==> config.mk <==
export PLATFORM = asap7
export DESIGN_NAME = bcd_updown_counter_n
export DESIGN_NICKNAME = d
export VERILOG_FILES = /design/src/rtl/bcd_updown_counter_n.sv
export SDC_FILE = /design/constraint.sdc
export NUM_CORES = 1
export LEC_CHECK = 0
export ABC_AREA = 1
export BUFFER_PORTS_ARGS = -buffer_cell BUFx2_ASAP7_75t_R
export CORE_MARGIN = 1
export CORE_UTILIZATION = 45
export CORNER = BC
export DETAILED_ROUTE_END_ITERATION = 12
export PLACE_DENSITY = 0.75
export SYNTH_ARGS = -nofsm -noshare
export SYNTH_HDL_FRONTEND = slang
export SYNTH_SLANG_ARGS = --single-unit
==> constraint.sdc <==
# times in ps, capacitances in fF
create_clock -name clkin -period 245 [get_ports clkin]
set_input_delay 0 -clock clkin [delete_from_list [all_inputs] [get_ports clkin]]
set_output_delay 0 -clock clkin [all_outputs]
set_load 1 [all_outputs]
==> src/rtl/bcd_updown_counter_n.sv <==
// bcd_updown_counter_n: multi-digit radix-MOD up/down counter with validated load, saturate/wrap, compare match and cascade carry
module bcd_updown_counter_n #(
    parameter int DIGITS   = 4,
    parameter int MOD      = 10,
    parameter int SATURATE = 0
) (
    input  logic                  clkin,
    input  logic                  clr,
    input  logic                  load,
    input  logic                  en,
    input  logic                  upd,
    input  logic [4*DIGITS-1:0]   data,
    input  logic [4*DIGITS-1:0]   cmp,
    output logic [4*DIGITS-1:0]   Q,
    output logic                  CO,
    output logic                  match,
    output logic                  err
);
    localparam int         W    = 4 * DIGITS;
    localparam logic [3:0] MAXD = 4'(MOD - 1);
    localparam logic [4:0] MODV = 5'(MOD);

    logic [W-1:0] q_q, q_d, cnt;
    logic         match_q, match_d, err_q, err_d;
    logic         all_max, all_zero, ok, term;
    logic [3:0]   dig;

    // per-digit ripple: each digit steps only when every lower digit sits at its rollover value
    always_comb begin
        cnt      = q_q;
        all_max  = 1'b1;
        all_zero = 1'b1;
        ok       = 1'b1;
        dig      = 4'd0;
        for (int i = 0; i < DIGITS; i++) begin
            dig = q_q[4*i +: 4];
            cnt[4*i +: 4] = upd ? (all_max ? (dig == MAXD ? 4'd0 : dig + 4'd1) : dig)
                                : (all_zero ? (dig == 4'd0 ? MAXD : dig - 4'd1) : dig);
            all_max  = all_max & (dig == MAXD);
            all_zero = all_zero & (dig == 4'd0);
            ok       = ok & ({1'b0, data[4*i +: 4]} < MODV);
        end
    end

    // next state: load beats count; an invalid load keeps Q and raises err for one edge
    always_comb begin
        term    = upd ? all_max : all_zero;
        q_d     = q_q;
        err_d   = 1'b0;
        match_d = (q_q == cmp);
        if (!load) begin
            q_d   = ok ? data : q_q;
            err_d = !ok;
        end else if (en && !(SATURATE != 0 && term)) begin
            q_d = cnt;
        end
    end

    // state registers, cleared asynchronously by clr
    always_ff @(posedge clkin or negedge clr) begin
        if (!clr) begin
            q_q     <= '0;
            match_q <= 1'b0;
            err_q   <= 1'b0;
        end else begin
            q_q     <= q_d;
            match_q <= match_d;
            err_q   <= err_d;
        end
    end

    assign Q     = q_q;
    assign match = match_q;
    assign err   = err_q;
    assign CO    = clr & load & en & (upd ? all_max : all_zero);
endmodule

Word-level counts from Yosys, hierarchy flattened
Cells that the tools add are included.
{ "word_totals": {"out_inout_bits": 19, "regBits": 18, "input_bits": 37} }
{ "classes": {"n_eq_ne": 12, "bitwise_logic": 12, "addsub": 8, "n_mux": 23, "n_reduce_logical": 10, "magnitude_cmp": 4} }
{ "op_table": {"columns": ["op", "count"], "rows": [
  ["4-bit two-way mux", 18],
  ["16-bit two-way mux", 3],
  ["4-bit by 1-bit adder with 4-bit output, second input constant", 4],
  ["16-bit equality test", 1],
  ["4-bit equality test, second input constant", 4],
  ["4-bit zero test", 4],
  ["4-bit less-than comparator, second input constant", 4],
  ["4-bit by 1-bit subtractor with 4-bit output, second input constant", 4],
  ["1-bit AND", 12],
  ["4-bit AND reduction", 3],
  ["3-bit by 1-bit inequality test with 1-bit output, second input constant", 3],
  ["3-bit by 2-bit inequality test with 1-bit output, second input constant", 3],
  ["1-bit two-way mux", 2],
  ["2-bit by 1-bit inequality test with 1-bit output, second input constant", 1],
  ["2-bit AND reduction", 1],
  ["2-bit nonzero test", 1],
  ["1-bit zero test", 1]
]} }

Longest topological paths before layout
Gate-level depths: netlist of the first run.
{ "depth": {"word_depth": 7, "mapped_depth": 10, "ltp_nobuf": 9} }

Worst setup path before layout of the first run
Ideal clock, no wire load.
{ "synth_timing": {"path_type": "reg-to-reg", "start": "register q_q[9], in the netlist Q[9]", "end": "register q_q[14], in the netlist Q[14]", "n_path_buf": 0, "slack_ps": 58.8, "period_less_slack_ps": 186.2, "setup_ps": 14.9, "arrival_time_ps": 171.2, "t_required_ps": 230.1, "stages_incl_launch_ff": 10, "cell_sequence": "DFFASRHQNx1 NAND2x2 NOR2x2 NAND2x2 INVx1 AOI21x1 NOR2x1 NAND2x2 OAI21x1 NAND2x2"} }
{ "synth_between": {"elab_chain_cells": 4, "word_cells_on_any_way": 7} }
{ "synth_lines": {"columns": ["item", "line_no", "rtl"], "rows": [
  ["start: declaration", "23", "logic [W-1:0] q_q, q_d, cnt;"],
  ["start signal: assignment", "66", "q_q <= q_d;"],
  ["4-bit equality test or 4-bit zero test (tied branches)", "39, 40", null],
  ["1-bit AND, on equally long branches", "39, 40", null],
  ["3-bit by 2-bit inequality test with 1-bit output (no line) or 3-bit by 1-bit inequality test with 1-bit output (tied branches)", null, null],
  ["4-bit AND reduction (no line) *", null, null]
]} }
Mark *: on every way between the ends. The rest lies on a longest branch, timed or not.
A chain may end at the register's enable or synchronous reset.

Worst setup path in the final report of the first run
{ "layout_timing": {"start": "register q_q[1], in the netlist Q[1]", "end": "register q_q[14], in the netlist Q[14]"} }
{ "layout_between": {"elab_chain_cells": 5, "word_cells_on_any_way": 9} }
{ "layout_lines": {"columns": ["item", "line_no"], "rows": [
  ["4-bit equality test or 4-bit zero test (tied branches)", "39, 40"],
  ["1-bit AND, on equally long branches (2 in a row)", "39, 40"],
  ["3-bit by 2-bit inequality test with 1-bit output (no line) or 3-bit by 1-bit inequality test with 1-bit output (tied branches)", null],
  ["4-bit AND reduction (no line) *", null]
]} }
Marks and branches as above.

==> results of run 1 <==
## final cells by class
class | count | area share (%)
Timing Repair Buffer | 90 | 16.78
Multi-Input combinational cell | 193 | 54.16
Tap cell | 60 | 4.454
Sequential cell | 18 | 17.37
Inverter | 33 | 4.232
Tie cell | 18 | 2.004
Clock buffer | 4 | 1.002
## routing by layer
metal	wire length (microns)	vias up	part of all wire, %	GRT usage [%]
M7	0	-	0	0
M2	279	1390	39	18.91
M6	0	0	0	0
M5	19	0	2.7	1.934
M1	-	1020	-	-
M4	70	22	9.9	1.934
M3	340	156	48	16.87
## layout by cell type, fill, tap and decap left out
| cell type | instances |
|---|---|
| NOR2x2 | 1 |
| INVx2 | 7 |
| AOI22x1 | 7 |
| AND4x1 | 6 |
| AOI21x1 | 10 |
| NOR2x1 | 26 |
| OAI21x1 | 23 |
| AO22x1 | 2 |
| AND3x1 | 5 |
| BUFx3 | 2 |
| OR5x1 | 1 |
| NAND2x1 | 31 |
| BUFx2 | 91 |
| OR2x2 | 2 |
| TIEHIx1 | 18 |
| NAND3x1 | 1 |
| AOI221x1 | 1 |
| BUFx8 | 1 |
| AO32x1 | 1 |
| INVx1 | 23 |
| NAND2x2 | 11 |
| AO21x1 | 11 |
| XOR2x2 | 17 |
| OA21x2 | 12 |
| NOR3x1 | 1 |
| OAI22x1 | 4 |
| DFFASRHQNx1 | 18 |
| INVx3 | 1 |
| OA22x2 | 3 |
| INVx4 | 2 |
| AND2x2 | 17 |
## metrics by stage
stage	power [W]	setup WS [ps]	cell area, sq um	util, %	hold WS, ps
after floorplan	0.0006271	58.83	32.08	-	-16.90
after global placement	0.0006811	41.68	36.48	54.16	9.550
after detailed placement	0.0006857	40.40	36.48	54.16	9.728
after CTS	0.0007729	37.87	39.28	58.31	1.662
after global routing	0.0008007	29.09	39.28	58.31	1.266
final	0.0007724	36.26	39.28	58.31	1.896
## flip-flops by register name (all words and copies together), names as in the netlist
| register | cells |
|---|---|
| match | 1 |
| Q | 16 |
| err | 1 |
## power by group through the flow
stage	Sequential (W)	Clock (W)	Combinational [W]
floorplan	0.000168	0	0.000459
global placement	0.000214	0	0.000467
detailed placement	0.000215	0	0.000471
CTS	0.000212	0.0000734	0.000488
global route	0.000216	0.0000762	0.000508
finish	0.000212	0.0000725	0.000488
## how the worst max path moves through the flow
stage	to	slack, ps
CTS	CO	38
global placement	Q[14]	42
finish	Q[14]	36
detailed placement	Q[14]	40
global route	Q[14]	29
floorplan	Q[14]	59
## cells in the mapped netlist
library cell	number	share of area, %
NAND2x1	31	8.7
NOR2x1	26	7.3
INVx1	23	3.2
OAI21x1	23	8.6
DFFASRHQNx1	18	22
AND2x2	17	4.7
XOR2x2	17	8.7
OA21x2	12	3.9
AO21x1	11	3.1
NAND2x2	11	5.1
AOI21x1	10	3.7
AOI22x1	7	3.3
INVx2	7	1.3
AND4x1	6	2.0
AND3x1	5	1.4
BUFx6f	5	2.3
BUFx3	4	1.1
OAI22x1	4	1.9
BUFx2	3	0.70
OA22x2	3	1.4
AO22x1	2	0.84
BUFx4f	2	0.74
INVx4	2	0.56
OR2x2	2	0.56
AO32x1	1	0.37
AOI221x1	1	0.65
INVx3	1	0.23
NAND3x1	1	0.51
NOR2x2	1	0.47
NOR3x1	1	0.51
OR5x1	1	0.37
TIEHIx1	1	0.14
## worst reg2reg max path, delay by kind of cell, from the launching register on
kind             cells  stage delay (ps)
AO/OA/AOI/OAI        2               24
AND/OR/NAND/NOR      6              105
flip-flops           1               70
## cell families after synthesis
kind of cell	share of synthesized area [%]
and+or+nand+nor	31.55
xor gates and xnor gates	8.702
buffers and inverters	10.19
DFF	21.78
AOI/OAI and AO/OA	27.64
other	0.1396
==> flow_metrics.py, run 1 <==
metrics = {
    "worst_setup_path": {
        "rr_worst_depth": 8,
        "startpoint_type": "register",
        "required_ps": 269,
        "cp-end-kind": "register",
        "crit_type": "register to register",
        "timing.rr.end": "Q[14]",
        "critPathBufInv": 0,
        "ff2ff_setup_slack_ps": 36,
        "crit-reg2reg-launch": "Q[1]",
        "crit_path_start": "Q[1]",
        "cp_data_arrival_time_ps": 232,
        "cp_max_fo": 8,
        "cp.depth": 8,
        "cp_cell_sequence": "NAND2x2 > NOR2x1 > AND2x2 > AOI21x1 > NOR2x1 > NAND2x2 > OAI21x1 > NAND2x2",
        "slowest_delay_ps": 70,
        "path_delay_family": "simple AND/OR/NAND/NOR gates",
        "slowest_stage": "DFFASRHQNx1",
        "timing.critical_path.mode_cell": "NAND2x2",
    },
    "worst_hold_path": {
        "hp-start": "cmp[5]",
        "min_path_type": "primary input to register",
        "hold_path_end": "match",
        "hold_path_depth": 4,
    },
    "floorplanning": {
        "initial_core_util_pct": 46.51,
        "row_count": 30,
        "ioPinCount": 56,
        "die_y_microns": 10.34,
        "coreArea_sq_um": 67.36,
        "die_area_sq_um": 107.0,
        "die_w_microns": 10.34,
    },
    "placement": {
        "routabilityCongestion": 0.5713,
        "hpwlAfterDp_microns": 562,
        "place_inst": 379,
        "io_buffers": 55,
    },
    "clocking": {
        "cts_tree": "built",
        "numClockSinks": 18,
        "hold_buffers": 33,
        "post-cts-setup-buffers": 0,
        "clk_pin_slew_ps": 25,
        "cts_inserted_buffers": 3,
        "cts_root_buf": "BUFx2",
        "htree_levels": 1,
        "clkLatencyLatePin_ps": 34,
        "cts_resized": 0,
        "cts.path.max_buffers": 2,
    },
    "route": {
        "num_vias": 2588,
        "viasPerCell": 6.221,
        "drtIter0Drc": 50,
        "routed_wl_microns": 709,
        "wl_per_cell_microns": 1.704,
        "antenna_left": 0,
        "drtPass1Iterations": 2,
        "drc": 0,
    },
    "power": {
        "p_int_w": 0.0004151,
        "switching_share_pct": 46.25,
        "power_density_nw_per_um2": 19660,
        "power_frac_comb_pct": 63.2,
        "p_leak_nw": 21.80,
        "p_seq_share_pct": 27.4,
        "peakVddDrop_uv": 4142,
        "power_frac_clock_pct": 9.4,
        "switching_power_w": 0.0003572,
    },
    "timing": {
        "fin_crit_sh_pct": 85.20,
        "maxSlewViolCount": 0,
        "hold_viol_final": 0,
        "period_needed_ps": 208.7,
        "slew_headroom_pct": 79.28,
        "rsz0062_at_grt": "false",
        "worst_slew_pin_slew_ps": 66.30,
        "clock_skew_ps": 2.581,
        "setup_tns_ps": 0,
        "finalSetupViolCount": 0,
        "fmax_mhz": 4791,
    },
    "logic_synthesis": {
        "avgSynthCellArea_sq_um": 0.1210,
        "yosysUniqueCellTypes": 32,
        "synth_seq_area_share_pct": 21.78,
        "syn_inst": 259,
        "yosys_register_bits": 18,
        "ys_warn_count": 1,
        "netlist_area_sq_um": 31.33,
    },
    "global_route": {
        "grt_usage_pct": 8.191,
        "grt_max_degree": 19,
        "overflow": 0,
        "grt_pass1_vias": 2494,
        "grt_pass1_wl_microns": 1148,
    },
    "run": {
        "maxCapViolCount": 0,
    },
    "final_layout": {
        "fillers": 392,
        "final_nets": 394,
        "num_antenna_cells": 0,
        "multi_input_area_sq_um": 21.27,
        "drive_gt1_share_pct": 46.91,
        "fin_cells": 416,
        "seq_area_sq_um": 6.823,
        "syn_to_final_growth_pct": 25.36,
    },
    "outcome": {
        "outcome": "finished, final reports clean",
    },
}
(Power assumes the default switching activity.)
==> inputs of run 2 (changes only) <==
- GPL_TIMING_DRIVEN: not set -> 0
==> run 2 against run 1 <==
Clock-buffer cell count is the same. Sequential cell count unchanged. Wire length shrank 3.9%. Sequential power fell by 20%. Utilization is 1.8 points higher. Largest power group unchanged. Combinational power up 15%. Critical path type unchanged. Highest routed layer unchanged. Largest cell class unchanged. Final area grew 3.1%.
==> flow_metrics.py, run 2 (synthesis gave the netlist of run 1 again) <==
metrics = {
    "outcome": {
        "outcome": "finished, final reports clean",
    },
    "power": {
        "power_frac_clock_pct": 9.0,
        "peakVddDrop_uv": 3617,
        "p_leak_nw": 22.91,
        "power_frac_comb_pct": 69.9,
        "switching_power_w": 0.0003607,
        "p_int_w": 0.0004422,
        "power_density_nw_per_um2": 19830,
        "p_seq_share_pct": 21.1,
        "switching_share_pct": 44.92,
    },
    "worst_setup_path": {
        "cp-end-kind": "register",
        "cp_data_arrival_time_ps": 228,
        "rr_worst_depth": 9,
        "cp_max_fo": 6,
        "required_ps": 269,
        "crit_type": "register to register",
        "startpoint_type": "register",
    },
    "floorplanning": {
        "die_y_microns": 10.34,
        "die_area_sq_um": 107.0,
        "row_count": 30,
        "die_w_microns": 10.34,
        "initial_core_util_pct": 46.51,
        "coreArea_sq_um": 67.36,
        "ioPinCount": 56,
    },
    "final_layout": {
        "num_antenna_cells": 0,
        "final_nets": 404,
        "final_cell_mix": "BUFx2, NAND2x1, NOR2x1",
        "drive_gt1_share_pct": 48.36,
        "fin_cells": 426,
        "fillers": 406,
        "syn_to_final_growth_pct": 29.22,
        "final_common_cell": "BUFx2",
        "largest_reg_flops": 16,
    },
    "route": {
        "antenna_left": 0,
        "routed_wl_microns": 681,
        "drtPass1Iterations": 3,
        "drc": 0,
        "viasPerCell": 5.962,
        "wl_per_cell_microns": 1.599,
        "num_vias": 2540,
        "drtIter0Drc": 30,
    },
    "placement": {
        "pre_cts_ws_ps": 43.75,
        "hpwlAfterDp_microns": 543.4,
        "io_buffers": 53,
        "place_inst": 389,
        "routabilityCongestion": 0.5510,
    },
    "clocking": {
        "cts_root_buf": "BUFx2",
        "cts_inserted_buffers": 3,
        "clk_pin_slew_ps": 25,
        "numClockSinks": 18,
        "cts_resized": 0,
        "clkLatencyLatePin_ps": 34,
        "cts.path.max_buffers": 2,
        "post-cts-setup-buffers": 0,
        "hold_buffers": 33,
        "htree_levels": 1,
        "cts_tree": "built",
    },
    "global_route": {
        "grt_pass1_vias": 2514,
        "busiest_layer": "M2",
        "grtUsagem4_pct": 2.417,
        "m3_usage_pct": 16.58,
        "m2_usage_pct": 18.02,
        "overflow": 0,
        "grt_usage_pct": 8.039,
        "grt_max_degree": 19,
        "grt_pass1_wl_microns": 1129,
    },
    "timing": {
        "worst_slew_pin_slew_ps": 61.04,
        "finalSetupViolCount": 0,
        "setup_tns_ps": 0,
        "rsz0062_at_grt": "false",
        "period_needed_ps": 203.7,
        "hold_viol_final": 0,
        "maxSlewViolCount": 0,
        "fin_crit_sh_pct": 83.14,
        "slew_headroom_pct": 80.92,
        "clock_skew_ps": 3.296,
        "whs_ps": 1.865,
        "fin_ws_ps": 41.31,
        "fmax_mhz": 4910,
    },
    "run": {
        "maxCapViolCount": 0,
    },
    "worst_hold_path": {
        "min_path_type": "primary input to register",
        "hold_path_depth": 5,
    },
}
run 2: changes by cell type in the layout (fill, tap and decap cells not counted):
cell	delta
BUFx6f	+5
BUFx2	+1
BUFx4f	+2
BUFx3	+2
run 2: per-layer routing:
metal | wire, microns | up-vias
M5 | 22 | 0
M1 | - | 1040
M4 | 54 | 20
M2 | 275 | 1363
M6 | 0 | 0
M7 | 0 | -
M3 | 329 | 117
run 2: power groups by stage:
stage          clock [W]  combinational [W]  sequential (W)
6_report       0.0000719           0.000561        0.000170
5_1_grt        0.0000759           0.000586        0.000172
4_1_cts        0.0000719           0.000563        0.000170
3_5_place_dp           0           0.000544        0.000173
3_3_place_gp           0           0.000540        0.000173
2_1_floorplan          0           0.000459        0.000168
run 2: worst paths after layout:
| kind | from | endpoint | slack, ps |
|---|---|---|---|
| worst max-delay path | Q[9] | Q[14] | 41 |
| worst min-delay path | data[10] | Q[10] | 2 |
| worst max register to register | Q[9] | Q[14] | 41 |
| worst min register to register | Q[1] | Q[1] | 54 |
| max in group asynchronous | clr | Q[1] | 221 |
| min in group asynchronous | clr | Q[4] | 10 |
run 2: metrics by stage:
stage / instance area [sq um] / power [W] / utilization (%)
2_1_floorplan: 32.08 / 0.0006271 / -
3_3_place_gp: 37.69 / 0.0007122 / 55.95
3_5_place_dp: 37.69 / 0.0007169 / 55.95
4_1_cts: 40.49 / 0.0008048 / 60.11
5_1_grt: 40.49 / 0.0008339 / 60.11
6_report: 40.49 / 0.0008029 / 60.11
run 2: area by class of cell:
cell class	count	area, sq um	share of cell area (%)
clock buffers	4	0.3937	0.9723
flip-flops and latches	18	6.823	16.85
tie cells	18	0.7873	1.945
inverters	33	1.662	4.105
multi-input cells	193	21.27	52.54
repair buffers	86	6.269	15.48
plain buffers	14	1.531	3.781
well taps	60	1.750	4.321
run 2: critical path, cell delays in order (launching register included):
cell         delay (ps)
DFFASRHQNx1          67
NAND2x2              23
NOR2x2               14
NAND2x2              14
INVx1                10
AOI21x1              10
NOR2x1               13
NAND2x2              17
OAI21x1              13
NAND2x2              10
==> inputs of run 3 (changes only) <==
- ABC_AREA: 1 -> 0
- PLACE_DENSITY: 0.75 -> 0.78
- clock period: 245 -> 180 ps (I/O delays scaled with it)
==> run 3 against run 2 <==
The run now ends with negative setup slack unresolved. Cell count up 1.9%. Synthesized area grew 2.1%. Sequential share of layout area down 1.2 points. Power up 80%. Worst hold slack worse by 0.63 ps. Utilization up 4.2 points. Clock skew fell by 0.92 ps. Final area rose by 7.7%. Register-to-register slack got worse by 62 ps. Maximum frequency increased by 1.5%. Clock-buffer cell count unchanged. Highest routed layer unchanged.
==> flow_metrics.py, run 3 <==
metrics = {
    "outcome": {
        "outcome": "finished with violations",
        "violations": "negative setup slack",
    },
    "worst_hold_path": {
        "min_path_type": "primary input to register",
        "hp-start": "data[4]",
        "hold_path_depth": 5,
        "hold_path_end": "Q[4]",
    },
    "timing": {
        "maxSlewViolCount": 0,
        "clock_skew_ps": 2.376,
        "slew_headroom_pct": 80.89,
        "fmax_mhz": 4984,
        "fin_ws_ps": -20.62,
        "setup_tns_ps": -158.2,
        "finalSetupViolCount": 11,
        "period_needed_ps": 200.6,
        "fin_crit_sh_pct": 111.5,
        "whs_ps": 1.234,
        "hold_viol_final": 0,
        "worst_slew_pin_slew_ps": 61.16,
        "rsz0062_at_grt": "true",
    },
    "worst_setup_path": {
        "cp_cell_sequence": "BUFx3 > AND4x1 > AND2x4 > BUFx6f > AO221x2 > AND4x1 > OA22x2",
        "cp_max_fo": 4,
        "slowest_stage": "DFFASRHQNx1",
        "crit_type": "register to register",
        "slowest_delay_ps": 49,
        "ff2ff_setup_slack_ps": -21,
        "required_ps": 203,
        "cp-end-kind": "register",
        "cp_data_arrival_time_ps": 224,
        "crit-reg2reg-launch": "Q[4]",
        "startpoint_type": "register",
        "timing.critical_path.mode_cell": "AND4x1",
        "timing.rr.end": "Q[12]",
        "rr_worst_depth": 7,
    },
    "clocking": {
        "clk_pin_slew_ps": 25,
        "htree_levels": 1,
        "clkLatencyLatePin_ps": 34,
        "cts_inserted_buffers": 3,
        "cts.path.max_buffers": 2,
        "cts_tree": "built",
        "cts_root_buf": "BUFx2",
        "numClockSinks": 18,
    },
    "route": {
        "antenna_left": 0,
        "drtPass1Iterations": 4,
        "routed_wl_microns": 812,
        "wl_per_cell_microns": 1.871,
        "drc": 0,
        "viasPerCell": 6.871,
        "num_vias": 2982,
        "drtIter0Drc": 30,
    },
    "floorplanning": {
        "row_count": 30,
        "die_y_microns": 10.43,
        "ioPinCount": 56,
        "coreArea_sq_um": 67.80,
        "die_area_sq_um": 108.8,
        "initial_core_util_pct": 47.20,
        "die_w_microns": 10.43,
    },
    "final_layout": {
        "drive_gt1_share_pct": 60.96,
        "syn_to_final_growth_pct": 36.31,
        "final_common_cell": "BUFx2",
        "largest_reg_flops": 16,
        "final_cell_mix": "BUFx2, BUFx3, OA21x2",
        "finalInstanceArea_sq_um": 43.62,
        "num_antenna_cells": 0,
        "final_nets": 412,
    },
    "logic_synthesis": {
        "synth_most_common_cell": "OA21x2",
        "yosys_register_bits": 18,
        "ys_top_cells_by_count": "OA21x2, DFFASRHQNx1, INVx1, XOR2x2, AND2x2",
        "netlist_area_sq_um": 32.00,
        "yosysUniqueCellTypes": 49,
        "avgSynthCellArea_sq_um": 0.1270,
        "synth_top_area_cell": "DFFASRHQNx1",
        "ys_warn_count": 1,
        "synth_seq_area_share_pct": 21.32,
        "async_flop_share_pct": 100.0,
        "ys.flop_type": "DFFASRHQNx1",
        "yosysTopAreaCellShare_pct": 21.32,
        "syn_inst": 252,
        "netlist_top_cells_area": "DFFASRHQNx1, XOR2x2, OA21x2",
    },
    "power": {
        "p_leak_nw": 26.81,
        "power_density_nw_per_um2": 33120,
        "peakVddDrop_uv": 7167,
        "power_w": 0.001445,
    },
    "global_route": {
        "overflow": 0,
        "grt_pass1_vias": 2698,
        "grt_pass1_wl_microns": 1271,
        "grt_usage_pct": 9.000,
        "grt_max_degree": 19,
    },
    "placement": {
        "routabilityCongestion": 0.5725,
        "placed_area_sq_um": 38.45,
        "io_buffers": 53,
        "hpwlAfterDp_microns": 596,
    },
    "run": {
        "maxCapViolCount": 0,
    },
}
-- run 3: how the worst max path moves through the flow --
stage	depth (start not counted)	slack [ps]	endpoint	start
6_report	7	-21	Q[12]	Q[4]
5_1_grt	7	-25	CO	Q[9]
4_1_cts	7	-18	CO	Q[10]
3_5_place_dp	5	-10	Q[8]	Q[4]
3_3_place_gp	5	-9	Q[8]	Q[4]
2_1_floorplan	6	-2	Q[14]	Q[8]
-- run 3: what timing repair did --
item / CTS / global route
hold buffers: 19 / 2
setup endpoints to repair: 9 / 13
resized for setup: 13 / 11
setup buffers: 21 / 8
pin swaps: 14 / 12
endpoints found under the hold margin: 31 / 2
-- run 3: critical path, delay by kind of cell, from the launching register on --
kind            cells  cell delay [ps]
flops               1               49
compound gates      2               44
buf+inv             2               29
simple gates        3               66
-- run 3: logic make-up after synthesis --
kind of cell	synth area share, %
XOR/XNOR	10.52
buffers and inverters	10.93
other	0.1367
AND/OR/NAND/NOR	29.02
flip-flops	21.32
AO/OA/AOI/OAI	28.06
-- run 3: where the power goes --
group	total, W	leakage (nW)	switching, W	internal, W
Combinational	0.00111	24.4	0.000482	0.000626
Clock	0.000100	0.283	0.0000526	0.0000477
Sequential	0.000236	2.11	0.0000282	0.000208
-- run 3: per-layer routing --
layer | wire [microns] | global-route usage, % | vias up
M2 | 300 | 20.58 | 1597
M1 | - | - | 1130
M4 | 88 | 2.033 | 28
M7 | 0 | 0 | -
M5 | 29 | 2.421 | 0
M6 | 0 | 0 | 0
M3 | 394 | 18.49 | 227
-- run 3: layout make-up --
cell class	count	area [sq um]
plain buffers	21	2.289
repair buffers	102	8.296
clock buffers	4	0.3937
flip-flops and latches	18	6.823
inverters	24	1.356
well taps	60	1.750
tie cells	18	0.7873
fillers	387	24.17
multi-input cells	187	21.93
-- run 3: per-stage QoR --
stage | worst slack [ps] | std cells | util, %
after global routing | -25.04 | 434 | 64.34
after global placement | -8.982 | 382 | 56.71
after detailed placement | -10.25 | 382 | 56.71
final | -20.62 | 434 | 64.34
after floorplan | -2.284 | 269 | -
after CTS | -18.03 | 426 | 62.73
